Note: the PDK is modified. The flow below ran on IHP SG13G2 with a modified .lib file, in which the cells' delays, pin capacitances and power were randomly rescaled. The results are therefore not those of the original IHP SG13G2. The other PDK files (.lef, .gds, wire RC) are unchanged.

[src/rtl/cfg_pkg.sv]
// Build-wide configuration shared by the stack engine blocks.
package cfg_pkg;
    localparam int PTR_N = 256;
endpackage

[src/rtl/stk_pkg.sv]
// Shared types for the stack engine: entry pointer and free-list FSM states.
package stk_pkg;
    import cfg_pkg::*;

    localparam int PTR_W = $clog2(PTR_N);

    typedef logic [PTR_W-1:0] ptr_t;

    typedef enum logic {
        INIT = 1'b0,
        RUN  = 1'b1
    } fl_state_t;
endpackage

[src/rtl/stk_freelist_ram.sv]
// Ring storage for the free list: one synchronous write port, one asynchronous read port.
module stk_freelist_ram #(
    parameter int DEPTH  = 256,
    parameter int ADDR_W = $clog2(DEPTH),
    parameter int DATA_W = ADDR_W
) (
    input  logic              clk,
    input  logic              we,
    input  logic [ADDR_W-1:0] waddr,
    input  logic [DATA_W-1:0] wdata,
    input  logic [ADDR_W-1:0] raddr,
    output logic [DATA_W-1:0] rdata
);
    logic [DATA_W-1:0] mem [DEPTH];

    always_ff @(posedge clk) begin
        if (we) begin
            mem[waddr] <= wdata;
        end
    end

    assign rdata = mem[raddr];
endmodule

[src/rtl/stk_freelist.sv]
// Free-pointer FIFO for stack entry storage: self-initialising sweep, then one
// alloc and one dealloc per cycle with a sticky protocol-error flag.
module stk_freelist
    import stk_pkg::*;
#(
    parameter int  PTR_N = cfg_pkg::PTR_N,
    localparam int PTR_W = $clog2(PTR_N)
) (
    input  logic             clk,
    input  logic             rst,
    input  logic             i_alloc,
    output logic [PTR_W-1:0] o_ptr_w,
    output logic             o_empty_r,
    output logic             o_busy,
    input  logic             i_dealloc_vld,
    input  logic [PTR_W-1:0] i_dealloc_ptr,
    output logic [PTR_W:0]   o_cnt_r,
    output logic             o_err_r
);
    localparam logic [PTR_W:0]   CNT_FULL = (PTR_W+1)'(PTR_N);
    localparam logic [PTR_W-1:0] IDX_LAST = PTR_W'(PTR_N - 1);

    fl_state_t        state_r, state_nxt;
    logic [PTR_W-1:0] idx_r, rd_r, wr_r;
    logic [PTR_W:0]   cnt_r, cnt_nxt;
    logic             empty_r, err_r;

    logic             busy, sweep_last;
    logic             alloc_ok, dealloc_ok, err_hit;
    logic             ram_we;
    logic [PTR_W-1:0] ram_waddr, ram_wdata;

    assign busy       = (state_r == INIT);
    assign sweep_last = busy && (idx_r == IDX_LAST);

    assign alloc_ok   = !busy && i_alloc && !empty_r;
    assign dealloc_ok = !busy && i_dealloc_vld && (cnt_r != CNT_FULL);
    // Rejected requests only flag the error; they never touch ring or counters.
    assign err_hit    = (i_alloc && (busy || empty_r)) ||
                        (i_dealloc_vld && (busy || cnt_r == CNT_FULL));

    always_comb begin
        state_nxt = state_r;
        cnt_nxt   = cnt_r;
        ram_we    = 1'b0;
        ram_waddr = wr_r;
        ram_wdata = i_dealloc_ptr;
        if (busy) begin
            ram_we    = 1'b1;
            ram_waddr = idx_r;
            ram_wdata = idx_r;
            if (sweep_last) begin
                state_nxt = RUN;
                cnt_nxt   = CNT_FULL;
            end
        end else begin
            ram_we = dealloc_ok;
            unique case ({alloc_ok, dealloc_ok})
                2'b10:   cnt_nxt = cnt_r - 1'b1;
                2'b01:   cnt_nxt = cnt_r + 1'b1;
                default: cnt_nxt = cnt_r;
            endcase
        end
    end

    always_ff @(posedge clk) begin
        if (rst) begin
            state_r <= INIT;
        end else begin
            state_r <= state_nxt;
        end
    end

    always_ff @(posedge clk) begin
        if (rst) begin
            idx_r   <= '0;
            rd_r    <= '0;
            wr_r    <= '0;
            cnt_r   <= '0;
            empty_r <= 1'b1;
            err_r   <= 1'b0;
        end else begin
            cnt_r   <= cnt_nxt;
            empty_r <= (cnt_nxt == '0);
            if (busy) begin
                idx_r <= idx_r + 1'b1;
            end
            if (alloc_ok) begin
                rd_r <= rd_r + 1'b1;
            end
            if (dealloc_ok) begin
                wr_r <= wr_r + 1'b1;
            end
            if (err_hit) begin
                err_r <= 1'b1;
            end
        end
    end

    stk_freelist_ram #(
        .DEPTH  (PTR_N),
        .ADDR_W (PTR_W),
        .DATA_W (PTR_W)
    ) u_ram (
        .clk   (clk),
        .we    (ram_we),
        .waddr (ram_waddr),
        .wdata (ram_wdata),
        .raddr (rd_r),
        .rdata (o_ptr_w)
    );

    assign o_busy    = busy;
    assign o_empty_r = empty_r;
    assign o_cnt_r   = cnt_r;
    assign o_err_r   = err_r;
endmodule

[config.mk]
export PLATFORM = ihp-sg13g2
export DESIGN_NAME = stk_freelist
export DESIGN_NICKNAME = d
export VERILOG_FILES = /design/src/rtl/cfg_pkg.sv /design/src/rtl/stk_pkg.sv /design/src/rtl/stk_freelist_ram.sv /design/src/rtl/stk_freelist.sv
export SDC_FILE = /design/constraint.sdc
export NUM_CORES = 2
export LEC_CHECK = 0
export BUFFER_PORTS_ARGS = -buffer_cell sg13g2_buf_2
export CORE_UTILIZATION = 60
export DETAILED_ROUTE_END_ITERATION = 10
export LIB_FILES = /design/modified/sg13g2_stdcell_typ_1p20V_25C.lib
export PLACE_DENSITY = 0.8
export SYNTH_ARGS = -nofsm -noshare
export SYNTH_HDL_FRONTEND = slang
export SYNTH_SLANG_ARGS = --single-unit
[constraint.sdc]
create_clock -name clk -period 5.8 [get_ports clk]
set_input_delay 1.16 -clock clk [delete_from_list [all_inputs] [get_ports clk]]
set_output_delay 1.16 -clock clk [all_outputs]
set_load 0.01 [all_outputs]
[ihp-sg13g2_excerpts/config.mk]
# Some lines of ihp-sg13g2/config.mk
# A value set with ?= is a default, which the design's own settings replace.
export DONT_USE_CELLS += \
sg13g2_lgcp_1 \
sg13g2_sighold \
sg13g2_slgcp_1 \
sg13g2_dfrbp_2
export MIN_ROUTING_LAYER    ?= Metal2
export MAX_ROUTING_LAYER    ?= Metal5
[ihp-sg13g2_excerpts/tech.lef]
# Some lines of ihp-sg13g2/lef/sg13g2_tech.lef
LAYER Metal2
  TYPE ROUTING ;
  DIRECTION VERTICAL ;
  PITCH 0.48 ;
  WIDTH 0.20 ;
END Metal2
LAYER Metal3
  TYPE ROUTING ;
  DIRECTION HORIZONTAL ;
  PITCH 0.42 ;
  WIDTH 0.20 ;
END Metal3
LAYER Metal4
  TYPE ROUTING ;
  DIRECTION VERTICAL ;
  PITCH 0.48 ;
  WIDTH 0.20 ;
END Metal4
LAYER Metal5
  TYPE ROUTING ;
  DIRECTION HORIZONTAL ;
  PITCH 0.42 ;
  WIDTH 0.20 ;
END Metal5
# Some lines of ihp-sg13g2/lef/sg13g2_stdcell.lef
SITE CoreSite
  CLASS CORE ;
  SIZE 0.48 BY 3.78 ;
END CoreSite
[ihp-sg13g2_excerpts/setRC.tcl]
# Some lines of ihp-sg13g2/setRC.tcl
# Resistance in kohm and capacitance in pF, per um of wire. Final timing uses extracted values instead.
set_layer_rc -layer Metal2 -resistance 2.53519E-03 -capacitance 1.69121E-04
set_layer_rc -layer Metal3 -resistance 1.54329E-03 -capacitance 1.82832E-04
set_layer_rc -layer Metal4 -resistance 6.31424E-04 -capacitance 1.66454E-04
set_layer_rc -layer Metal5 -resistance 6.84051E-04 -capacitance 8.57431E-05
set_wire_rc -signal -resistance 2.07259E-03 -capacitance 1.73072E-04
set_wire_rc -clock -resistance 2.48603E-03 -capacitance 1.44812E-04
[ihp-sg13g2_excerpts/modified/cells.lib]
/* Modified .lib (not the original IHP SG13G2 values) */
/* An excerpt, not the whole library; the values are the modified ones that the flow read. Cells:
   for some kinds of gate, the type with the most instances after synthesis. It also covers part of
   the worst setup path after synthesis. Delay tables are given for some arcs of that path, cut to
   the rows and columns near its slews and loads. Where several tables fit an arc's edges, the
   slowest sets its delay; tables that set no delay on this path are left out. The other tables are
   samples, cut to their first index points. Other cells, attributes and tables are omitted. */
/* /design/modified/sg13g2_stdcell_typ_1p20V_25C.lib (modified) */
library (sg13g2_stdcell_typ_1p20V_25C) {
  delay_model : table_lookup;
  capacitive_load_unit (1,pf);
  leakage_power_unit : "1pW";
  time_unit : "1ns";
  voltage_unit : "1V";
  nom_voltage : 1.2;
  power_lut_template (POWER_7x7ds1) {
    variable_1 : input_transition_time;
    variable_2 : total_output_net_capacitance;
  }
  lu_table_template (TIMING_DELAY_7x7ds1) {
    variable_1 : input_net_transition;
    variable_2 : total_output_net_capacitance;
  }
  power_lut_template (passive_POWER_7x1ds1) {
    variable_1 : input_transition_time;
  }
  cell (sg13g2_a21oi_1) {
    area : 9.072;
    cell_leakage_power : 123.635;
    pin (Y) {
      direction : "output";
      function : "!((A1*A2)+B1)";
      max_capacitance : 0.3;
      timing () {
        related_pin : "A2";
        timing_sense : negative_unate;
        timing_type : combinational;
        cell_fall (TIMING_DELAY_7x7ds1) {
          index_1 ("0.0966, 0.174, 0.3294");
          index_2 ("0.001, 0.0234");
          values ( \
            "0.097909, 0.237037", \
            "0.123465, 0.280696", \
            "0.159011, 0.352697" \
          );
        }
      }
      internal_power () {
        related_pin : "B1";
        rise_power (POWER_7x7ds1) {
          index_1 ("0.0186, 0.0966");
          index_2 ("0.001, 0.0234, 0.039");
          values ( \
            "0.00187406, 0.00224798, 0.00221348", \
            "0.00182439, 0.00204001, 0.00208015" \
          );
        }
      }
    }
    pin (A1) {
      direction : "input";
      capacitance : 0.0036167;
    }
    pin (A2) {
      direction : "input";
      capacitance : 0.00365939;
    }
    pin (B1) {
      direction : "input";
      capacitance : 0.00345395;
    }
  }
  cell (sg13g2_a22oi_1) {
    area : 10.8486;
    pin (Y) {
      direction : "output";
      function : "!((A1*A2)+(B1*B2))";
      max_capacitance : 0.3;
      timing () {
        related_pin : "A2";
        timing_sense : negative_unate;
        timing_type : combinational;
        when : "(A1 * B1)";
        cell_rise (TIMING_DELAY_7x7ds1) {
          index_1 ("0.0186, 0.0966, 0.174");
          index_2 ("0.001, 0.0234, 0.039");
          values ( \
            "0.0828784, 0.25943, 0.380217", \
            "0.12344, 0.305034, 0.426568", \
            "0.148832, 0.343316, 0.465751" \
          );
        }
      }
    }
    pin (A1) {
      direction : "input";
      capacitance : 0.00372433;
    }
    pin (A2) {
      direction : "input";
      capacitance : 0.00371483;
    }
    pin (B1) {
      direction : "input";
      capacitance : 0.00364544;
    }
    pin (B2) {
      direction : "input";
      capacitance : 0.00361847;
    }
  }
  cell (sg13g2_and2_1) {
    area : 9.072;
    cell_leakage_power : 198.158;
    pin (X) {
      direction : "output";
      function : "(A*B)";
      max_capacitance : 0.3;
      timing () {
        related_pin : "A";
        timing_sense : positive_unate;
        timing_type : combinational;
        cell_rise (TIMING_DELAY_7x7ds1) {
          index_1 ("0.0186, 0.0966");
          index_2 ("0.001, 0.0234");
          values ( \
            "0.116684, 0.237744", \
            "0.173337, 0.296111" \
          );
        }
      }
    }
    pin (A) {
      direction : "input";
      capacitance : 0.00333075;
    }
    pin (B) {
      direction : "input";
      capacitance : 0.00332232;
    }
  }
  cell (sg13g2_buf_8) {
    area : 23.5872;
    cell_leakage_power : 658.056;
    pin (X) {
      direction : "output";
      function : "A";
      max_capacitance : 2.4;
      timing () {
        related_pin : "A";
        timing_sense : positive_unate;
        timing_type : combinational;
        cell_rise (TIMING_DELAY_7x7ds1) {
          index_1 ("0.0186, 0.0966, 0.174");
          index_2 ("0.001, 0.1872");
          values ( \
            "0.0854817, 0.196928", \
            "0.143328, 0.256573", \
            "0.180962, 0.297212" \
          );
        }
      }
    }
    pin (A) {
      direction : "input";
      capacitance : 0.0107929;
    }
  }
  cell (sg13g2_dfrbpq_1) {
    area : 48.9888;
    cell_leakage_power : 352.256;
    pin (Q) {
      direction : "output";
      function : "IQ";
      max_capacitance : 0.3;
      timing () {
        related_pin : "CLK";
        timing_sense : non_unate;
        timing_type : rising_edge;
        cell_rise (TIMING_DELAY_7x7ds1) {
          index_1 ("0.0186, 0.0966");
          index_2 ("0.001, 0.0234");
          values ( \
            "0.246973, 0.350058", \
            "0.306335, 0.410329" \
          );
        }
      }
    }
    pin (CLK) {
      direction : "input";
      capacitance : 0.00368367;
      internal_power () {
        rise_power (passive_POWER_7x1ds1) {
          index_1 ("0.0186, 0.0966, 0.174");
          values ( \
            "0.0101631, 0.00980766, 0.00983195" \
          );
        }
      }
    }
    pin (D) {
      direction : "input";
      capacitance : 0.00188809;
    }
    pin (RESET_B) {
      direction : "input";
      capacitance : 0.00676526;
    }
    ff (IQ,IQN) {
      clear : "RESET_B'";
      clocked_on : "CLK";
      next_state : "D";
    }
  }
  cell (sg13g2_inv_1) {
    area : 5.4432;
    cell_leakage_power : 63.0032;
    pin (Y) {
      direction : "output";
      function : "!(A)";
      max_capacitance : 0.3;
      timing () {
        related_pin : "A";
        timing_sense : negative_unate;
        timing_type : combinational;
        cell_rise (TIMING_DELAY_7x7ds1) {
          index_1 ("0.0186, 0.0966, 0.174");
          index_2 ("0.001, 0.0234, 0.039");
          values ( \
            "0.0421576, 0.174039, 0.262681", \
            "0.0816585, 0.261127, 0.353301", \
            "0.101392, 0.330112, 0.433036" \
          );
        }
      }
    }
    pin (A) {
      direction : "input";
      capacitance : 0.0030395;
    }
  }
  cell (sg13g2_mux4_1) {
    area : 38.1024;
    cell_leakage_power : 557.97;
    pin (X) {
      direction : "output";
      function : "(A0*(!S0*!S1))+(A1*(S0*!S1))+(A2*(!S0*S1))+(A3*(S0*S1))";
      max_capacitance : 0.3;
      timing () {
        related_pin : "A3";
        timing_sense : positive_unate;
        timing_type : combinational;
        cell_fall (TIMING_DELAY_7x7ds1) {
          index_1 ("0.0186, 0.0966");
          index_2 ("0.001, 0.0234, 0.039");
          values ( \
            "0.338143, 0.497604, 0.576485", \
            "0.398389, 0.557573, 0.636962" \
          );
        }
      }
      internal_power () {
        related_pin : "S1";
        rise_power (POWER_7x7ds1) {
          index_1 ("0.0186, 0.0966");
          index_2 ("0.001, 0.0234, 0.039");
          values ( \
            "0.00840321, 0.00874131, 0.00879295", \
            "0.00873475, 0.00914427, 0.00917116" \
          );
        }
      }
    }
    pin (A0) {
      direction : "input";
      capacitance : 0.00303282;
    }
    pin (A1) {
      direction : "input";
      capacitance : 0.00300812;
    }
    pin (A2) {
      direction : "input";
      capacitance : 0.00303134;
    }
    pin (A3) {
      direction : "input";
      capacitance : 0.00309866;
    }
    pin (S0) {
      direction : "input";
      capacitance : 0.00899117;
    }
    pin (S1) {
      direction : "input";
      capacitance : 0.00546967;
    }
  }
  cell (sg13g2_nand2_1) {
    area : 7.2576;
    cell_leakage_power : 82.0581;
    pin (Y) {
      direction : "output";
      function : "!(A*B)";
      max_capacitance : 0.3;
      timing () {
        related_pin : "A";
        timing_sense : negative_unate;
        timing_type : combinational;
        cell_rise (TIMING_DELAY_7x7ds1) {
          index_1 ("0.0186, 0.0966");
          index_2 ("0.001, 0.0234");
          values ( \
            "0.0352129, 0.134633", \
            "0.0677437, 0.200745" \
          );
        }
      }
    }
    pin (A) {
      direction : "input";
      capacitance : 0.00409802;
    }
    pin (B) {
      direction : "input";
      capacitance : 0.00422893;
    }
  }
  cell (sg13g2_nor2_1) {
    area : 7.2576;
    cell_leakage_power : 87.0697;
    pin (Y) {
      direction : "output";
      function : "!(A+B)";
      max_capacitance : 0.3;
      timing () {
        related_pin : "A";
        timing_sense : negative_unate;
        timing_type : combinational;
        cell_rise (TIMING_DELAY_7x7ds1) {
          index_1 ("0.0186, 0.0966, 0.174");
          index_2 ("0.001, 0.0234, 0.039");
          values ( \
            "0.0713114, 0.293959, 0.446583", \
            "0.111538, 0.346868, 0.500006", \
            "0.133396, 0.393033, 0.548124" \
          );
        }
      }
    }
    pin (A) {
      direction : "input";
      capacitance : 0.00288865;
    }
    pin (B) {
      direction : "input";
      capacitance : 0.00277311;
    }
  }
  cell (sg13g2_o21ai_1) {
    area : 9.072;
    cell_leakage_power : 172.23;
    pin (Y) {
      direction : "output";
      function : "!((A1+A2)*B1)";
      max_capacitance : 0.3;
      timing () {
        related_pin : "A1";
        timing_sense : negative_unate;
        timing_type : combinational;
        cell_rise (TIMING_DELAY_7x7ds1) {
          index_1 ("0.0186, 0.0966, 0.174");
          index_2 ("0.001, 0.0234, 0.039");
          values ( \
            "0.106946, 0.357803, 0.529574", \
            "0.152557, 0.409651, 0.581875", \
            "0.182214, 0.454024, 0.626878" \
          );
        }
      }
    }
    pin (A1) {
      direction : "input";
      capacitance : 0.00394471;
    }
    pin (A2) {
      direction : "input";
      capacitance : 0.0039085;
    }
    pin (B1) {
      direction : "input";
      capacitance : 0.00375527;
    }
  }
  cell (sg13g2_or4_1) {
    area : 14.5152;
    cell_leakage_power : 140.243;
    pin (X) {
      direction : "output";
      function : "(A+B+C+D)";
      max_capacitance : 0.3;
      timing () {
        related_pin : "B";
        timing_sense : positive_unate;
        timing_type : combinational;
        cell_fall (TIMING_DELAY_7x7ds1) {
          index_1 ("0.0186, 0.0966, 0.174");
          index_2 ("0.001, 0.0234");
          values ( \
            "0.255668, 0.378244", \
            "0.29307, 0.415867", \
            "0.320996, 0.444653" \
          );
        }
      }
    }
    pin (A) {
      direction : "input";
      capacitance : 0.00354535;
    }
    pin (B) {
      direction : "input";
      capacitance : 0.0034211;
    }
    pin (C) {
      direction : "input";
      capacitance : 0.00337621;
    }
    pin (D) {
      direction : "input";
      capacitance : 0.00326374;
    }
  }
  cell (sg13g2_tiehi) {
    area : 7.2576;
    cell_leakage_power : 44.7109;
    pin (L_HI) {
      direction : "output";
      function : "1";
    }
  }
  cell (sg13g2_xor2_1) {
    area : 14.5152;
    cell_leakage_power : 242.11;
    pin (X) {
      direction : "output";
      function : "(A^B)";
      max_capacitance : 0.3;
      timing () {
        related_pin : "A";
        timing_sense : non_unate;
        timing_type : combinational;
        cell_rise (TIMING_DELAY_7x7ds1) {
          index_1 ("0.0186, 0.0966");
          index_2 ("0.001, 0.0234, 0.039");
          values ( \
            "0.0751695, 0.244054, 0.359722", \
            "0.111795, 0.286422, 0.402467" \
          );
        }
      }
    }
    pin (A) {
      direction : "input";
      capacitance : 0.00683687;
    }
    pin (B) {
      direction : "input";
      capacitance : 0.00611138;
    }
  }
}
Results with the modified .lib:
Word level (Yosys, flattened, before mapping)
Memory sizes are Yosys's and may differ from the RTL's. A register that Yosys moved wholly into a read port is not among the register bits. Index checks and enable logic that the tools add are counted.

Register bits: 36. Memory bits (writable): 2048. Input bits: 12. Output and inout bits: 20. Word-level logic and storage cells: 43. Memories: 1.

Add/sub/neg operators: 5. Eq/ne operators: 5. Mux-type cells: 12. Bitwise operators: 1. Reductions and logical operators: 12.

Memories: u_ram.mem (depth 256, width 8, read ports 1, clocked after memory_dff 1, write ports 1, RTL line stk_freelist_ram.sv:14) `logic [DATA_W-1:0] mem [DEPTH];`.

Operators with widths (number): $mux W8 (4); $add A8 B1 Y8 const B (3); $mux W9 (2); $pmux W9 S2 (1); $add A9 B1 Y9 const B (1); $eq A9 B9 Y1 const B (1); $logic_not A9 Y1 (1); $ne A9 B9 Y1 const B (1); $sub A9 B1 Y9 const B (1); $eq A8 B8 Y1 const B (1); $logic_and A1 B1 Y1 (7); $mux W1 (5); $logic_or A1 B1 Y1 (3); $eq A2 B1 Y1 const B (1); $eq A2 B2 Y1 const B (1); $logic_not A1 Y1 (1); $not A1 Y1 (1).

Longest topological paths before layout
Depth after elaboration: 6. Mapped depth: 15. Mapped depth without buffers: 7.

Cells and area by module
A second synthesis with hierarchy kept.

Cell total of the unflattened synthesis: 6562. Area total of the unflattened synthesis: 182281.8 µm².

By module, submodules not included: stk_freelist_ram (instances 1, cells an instance 6300, area an instance 178246.8 µm², sequential area each 100329.1 µm²); stk_freelist (instances 1, cells an instance 262, area an instance 4035.0 µm², sequential area each 1763.6 µm²).

Least setup slack after synthesis
No wires, ideal clock.

Path kind: register -> output. Start: register with a tool-made name. End: output port o_ptr_w[0]. Arrival: 2.739 ns. Data required time: 4.640 ns. Setup slack: 1.901 ns. Stages on the path, launching flop included: 10. Buffers on the path: 4. Cell sequence: dfrbpq_1 buf_4 buf_8 buf_4 buf_4 mux4_1 a22oi_1 a21oi_1 or4_1 mux4_1.

RTL lines: to (decl) (RTL line stk_freelist.sv:12) `output logic [PTR_W-1:0] o_ptr_w,`.

Cells and area after synthesis, for the excerpt's cell types
Instances and area: dfrbpq_1 (number 2092, area 102484.6 µm²); nor2_1 (number 1739, area 12621.0 µm²); a21oi_1 (number 1650, area 14968.8 µm²); nand2_1 (number 592, area 4296.5 µm²); o21ai_1 (number 537, area 4871.7 µm²); mux4_1 (number 525, area 20003.8 µm²); buf_8 (number 393, area 9269.8 µm²); a22oi_1 (number 160, area 1735.8 µm²); and2_1 (number 36, area 326.6 µm²); inv_1 (number 24, area 130.6 µm²); xor2_1 (number 14, area 203.2 µm²); or4_1 (number 8, area 116.1 µm²); tiehi (number 1, area 7.3 µm²); types not in the excerpt (28) (number 1224, area 14355.5 µm²); total (number 8995, area 185391.2 µm²).

Worst setup path after synthesis, arc by arc
No wires, ideal clock.

Path kind: register -> output. Clock arrival at the launching flip-flop: 0.0000 ns.

Arcs: dfrbpq_1 (arc CLK->Q, transitions rise->rise, slew at the input 0.0000 ns, load 0.0049 pF, cell delay 0.2506 ns); buf_4 (arc A->X, transitions rise->rise, slew at the input 0.0505 ns, load 0.0365 pF, cell delay 0.1792 ns); buf_8 (arc A->X, transitions rise->rise, slew at the input 0.0823 ns, load 0.0524 pF, cell delay 0.1639 ns); buf_4 (arc A->X, transitions rise->rise, slew at the input 0.0637 ns, load 0.1013 pF, cell delay 0.2704 ns); buf_4 (arc A->X, transitions rise->rise, slew at the input 0.1758 ns, load 0.1072 pF, cell delay 0.3540 ns); mux4_1 (arc S0->X, transitions rise->fall, slew at the input 0.1871 ns, load 0.0036 pF, cell delay 0.5366 ns); a22oi_1 (arc A2->Y, transitions fall->rise, slew at the input 0.0839 ns, load 0.0037 pF, cell delay 0.1388 ns); a21oi_1 (arc A2->Y, transitions rise->fall, slew at the input 0.1071 ns, load 0.0034 pF, cell delay 0.1164 ns); or4_1 (arc B->X, transitions fall->fall, slew at the input 0.0776 ns, load 0.0030 pF, cell delay 0.2952 ns); mux4_1 (arc A3->X, transitions fall->fall, slew at the input 0.0597 ns, load 0.0100 pF, cell delay 0.4339 ns).

Arrival: 2.7389 ns. Data required time: 4.6400 ns. Setup slack: 1.9011 ns.

Results with the modified .lib:
==> summary.md <==
| Metric | Value |
|---|---|
| Hold Crit Class | `flop to flop` |
| Final Cell Area | `~0.21 sq mm` |
| Top cells by area, synth | `dfrbpq_1, mux4_1, a21oi_1` |
| Tot GR Track Use | `between 15 and 20%` |
| Vias per cell | `around 6.7` |
| CTS sink cnt | `2092` |
| Number of max-cap violations | `0` |
| Slew @ Worst Pin | `about 1500 ps` |
| Routability Congestion | `approximately 0.54` |
| Crit Path Class | `flop to primary output` |
| WL per Instance | `between 30 and 40 um` |
| Top_reg_cell synth | `dfrbpq_1` |
| Final Power | `around 38 mW` |
| Most instantiated cells after synthesis | `dfrbpq_1, nor2_1, a21oi_1` |
| Slew Limit Fails | `0` |
| Core Area | `just over 0.3 sq mm` |
| Reg2Reg Setup Slack | `830 ps` |
| Metal3 Track Usage GR | `roughly 23%` |
| Vias in the first global route | `76248` |
| Die X | `between 500 and 600 um` |
| H-tree levels | `6` |
| Crit-path cells | `buf_8, buf_8, nor2b_2, buf_2, buf_1, a22oi_1, a21oi_1, or4_1, mux2_1, a22oi_1, o21ai_1, buf_4, buf_8` |
| First-pass GRT wire length | `between 600 and 700 mm` |
| Ys Warns | `1` |
| Crit-path most repeated cell | `buf_8` |
| GR peak layer | `Metal2` |
| Skew-Pair Late Insertion Delay | `just over 800 ps` |
| CTS tree | `done` |
| Final core utilization | `69.7%` |
| Placed Area | `0.195 sq mm` |
| Top cell type by total area after synthesis | `dfrbpq_1` |
| I/O Pins | `32` |
| Unrepaired setup endpoints after global routing | `yes` |
| Worst Hold End | `u_ram.mem[12][3]` |
| Antenna violations before repair | `4` |
| Setup Skew | `roughly 30 ps` |
| Hold Path Cell Cnt | `2` |
| Slowest library cell on the worst path | `buf_1` |
| Metal2 Use GR | `a little under two fifths` |
| Worst hold margin | `between 400 and 500 ps` |
| Setup ws final | `-280 ps` |
| Failing checks | `max-fanout violations, negative setup slack` |
| Hold Fails Final Rpt | `0` |
| DRC errors left | `0` |
| N_taps | `0` |
| Top-area cell type share of the netlist area | `55.3%` |
| Synth unique cells | `41` |
| Worst endpoint data arrival time | `approximately 5000 ps` |
| IO Port Bufs | `31` |
| Metal4 global-route usage | `between 2 and 2.5%` |
| Mean Syn Cell Area | `approximately 20 sq um` |
| Root Driver | `buf_16` |
| Fmax | `~0.16 GHz` |
| Detail Route Antenna Nets | `0` |
| TritonCTS buffer count | `~340` |
| # fillers | `roughly 12000` |
| Crit path time final | `approximately 6100 ps` |
| Congestion Overflow GR | `0` |
| Post-DP HPWL | `316 mm` |
| Reg2reg end | `u_ram.mem[57][6]` |
| Worst r2r src | `state_r` |
| Min-delay src | `u_ram.mem[12][3]` |
| Post-synthesis register bit count | `approximately 2100` |
| Final wirelength | `427 mm` |
| Layout area overhead | `15.2%` |
| Post-synthesis instance area | `about 0.19 sq mm` |
| PD cells | `approximately 180 mW/mm^2` |
| Max VDD drop | `between 7000 and 8000 uV` |
| Largest net degree at the start of global routing | `17` |
| Post-layout nets | `11816` |
| Crit path required time | `4640 ps` |
| Max clock buf depth | `4` |
| Iter 0 DRT Violations | `a little under 7000` |
| Most frequent cell after synthesis | `dfrbpq_1` |
| Setup crit end kind | `primary output` |
| DR pass1 iterations | `5` |
| Slowest stage delay, CP | `between 500 and 600 ps` |
| Leakage Power | `6070 nW` |
| Sequential element share of the synthesized area | `approximately 55%` |
| Via count | `78800` |
| Max-fanout violation count | `2` |
| Slew HR | `about two fifths` |
| Period utilisation layout | `105%` |
| Post-CTS Hold Buffers | `0` |
| # setup viols final | `7` |
| Initial Util | `around 60%` |
| Row count | `approximately 150` |
| CP Max Fanout | `8` |
| Die height | `between 500 and 600 um` |
| Status | `finished, violations left` |
| Startpoint Class | `flop` |
| Proportion of layout cells with a drive suffix above 1 | `8.44%` |
| Worst R2R Path Depth | `12` |
| Clock transition at path regs | `roughly 40 ps` |
| Syn Inst Count | `between 8000 and 9000` |
| DIE AREA | `0.349 sq mm` |
how the worst max path moves through the flow:
| stage | cells after the start | from | endpoint |
|---|---|---|---|
| 5_1_grt | 11 | flop | o_ptr_w[7] |
| 4_1_cts | 12 | flop | o_ptr_w[2] |
| 3_3_place_gp | 11 | flop | o_ptr_w[7] |
| 3_5_place_dp | 12 | flop | o_ptr_w[7] |
| 2_1_floorplan | 9 | flop | o_ptr_w[0] |
| 6_report | 13 | flop | o_ptr_w[3] |
logic make-up (layout without fill, tap and decap cells):
group	Yosys count	in the layout	share of synthesized area (%)
other	1	2094	0.00391
DFF	2092	2092	55.3
muxes	570	570	11.2
AOI/OAI and AO/OA	2376	2376	11.9
buffers and inverters	1115	1850	9.61
and+or+nand+nor	2818	2818	11.8
xor gates and xnor gates	23	23	0.180
repair_timing:
| action | 4_1_cts | 5_1_grt |
|---|---|---|
| pin swaps | 51 | 31 |
| setup buffers | 19 | 23 |
| endpoints found under the setup margin | 8 | 8 |
| gates resized for setup | 246 | 56 |
stage by stage:
| step | TNS (ps) | cells | worst slack, ps |
|---|---|---|---|
| global placement | -215 | 11415 | -215 |
| global route | -3390 | 11821 | -574 |
| CTS | -1990 | 11798 | -331 |
| floorplan | 0 | 11086 | 1900 |
| detailed placement | -1800 | 11417 | -693 |
| finish | -1120 | 11823 | -280 |
cell type report:
class	count	area, sq um	share of cell area [%]
Multi-Input combinational cell	5787	65300	30.6
Sequential cell	2092	102000	48.0
Clock buffer	361	16400	7.67
Inverter	28	169	0.0790
Antenna cell	2	10.9	0.00510
Timing Repair Buffer	1460	14000	6.56
Tie cell	2092	15200	7.11
Clock inverter	1	10.9	0.00510
where the power goes:
part	total (mW)	internal [mW]	switching, mW
Clock	19.4	14.0	5.44
Combinational	0.865	0.260	0.603
Sequential	18.0	17.9	0.0985
worst max-delay path, delay by kind of cell, from the launching register on:
kind	cells	cell delay, ps
flip-flops	1	380
buffers and inverters	6	1800
AO/OA/AOI/OAI	4	1010
multiplexers	1	300
AND/OR/NAND/NOR	2	630
routing by layer:
layer	wire length, um	part of all wire (%)
Metal5	2940	0.69
Metal4	39800	9.3
Metal3	178000	42
Metal2	206000	48
cell usage in the layout, fill, tap and decap left out, types with 5 or more instances in the layout:
cell and n:
xor2_1 14, nor4_1 9, a22oi_1 160, dfrbpq_1 2090
a21oi_2 11, nand2b_2 10, nor3_1 18, buf_8 103
xnor2_1 9, inv_1 21, mux2_1 43, buf_4 69
and2_1 34, nand2_1 579, nor2_1 1733, tiehi 2092
or2_1 8, buf_2 177, nand2b_1 83, nand3_1 57
nor2b_2 9, o21ai_1 537, mux4_1 525, inv_2 6
nand4_1 18, buf_16 385, or4_1 8, nor2b_1 15
nor2_2 149, a21o_1 5, buf_1 1087, a221oi_1 23
a21oi_1 1639, nor3_2 5, nand3b_1 10, nand2_2 56
registers in the layout, indices dropped and copies added (netlist names), named ones only:
name	cells
u_ram.mem	2048
o_cnt_r	9
idx_r	8
rd_r	8
wr_r	8
o_empty_r	1
o_err_r	1
state_r	1
(Power assumes the default switching activity.)
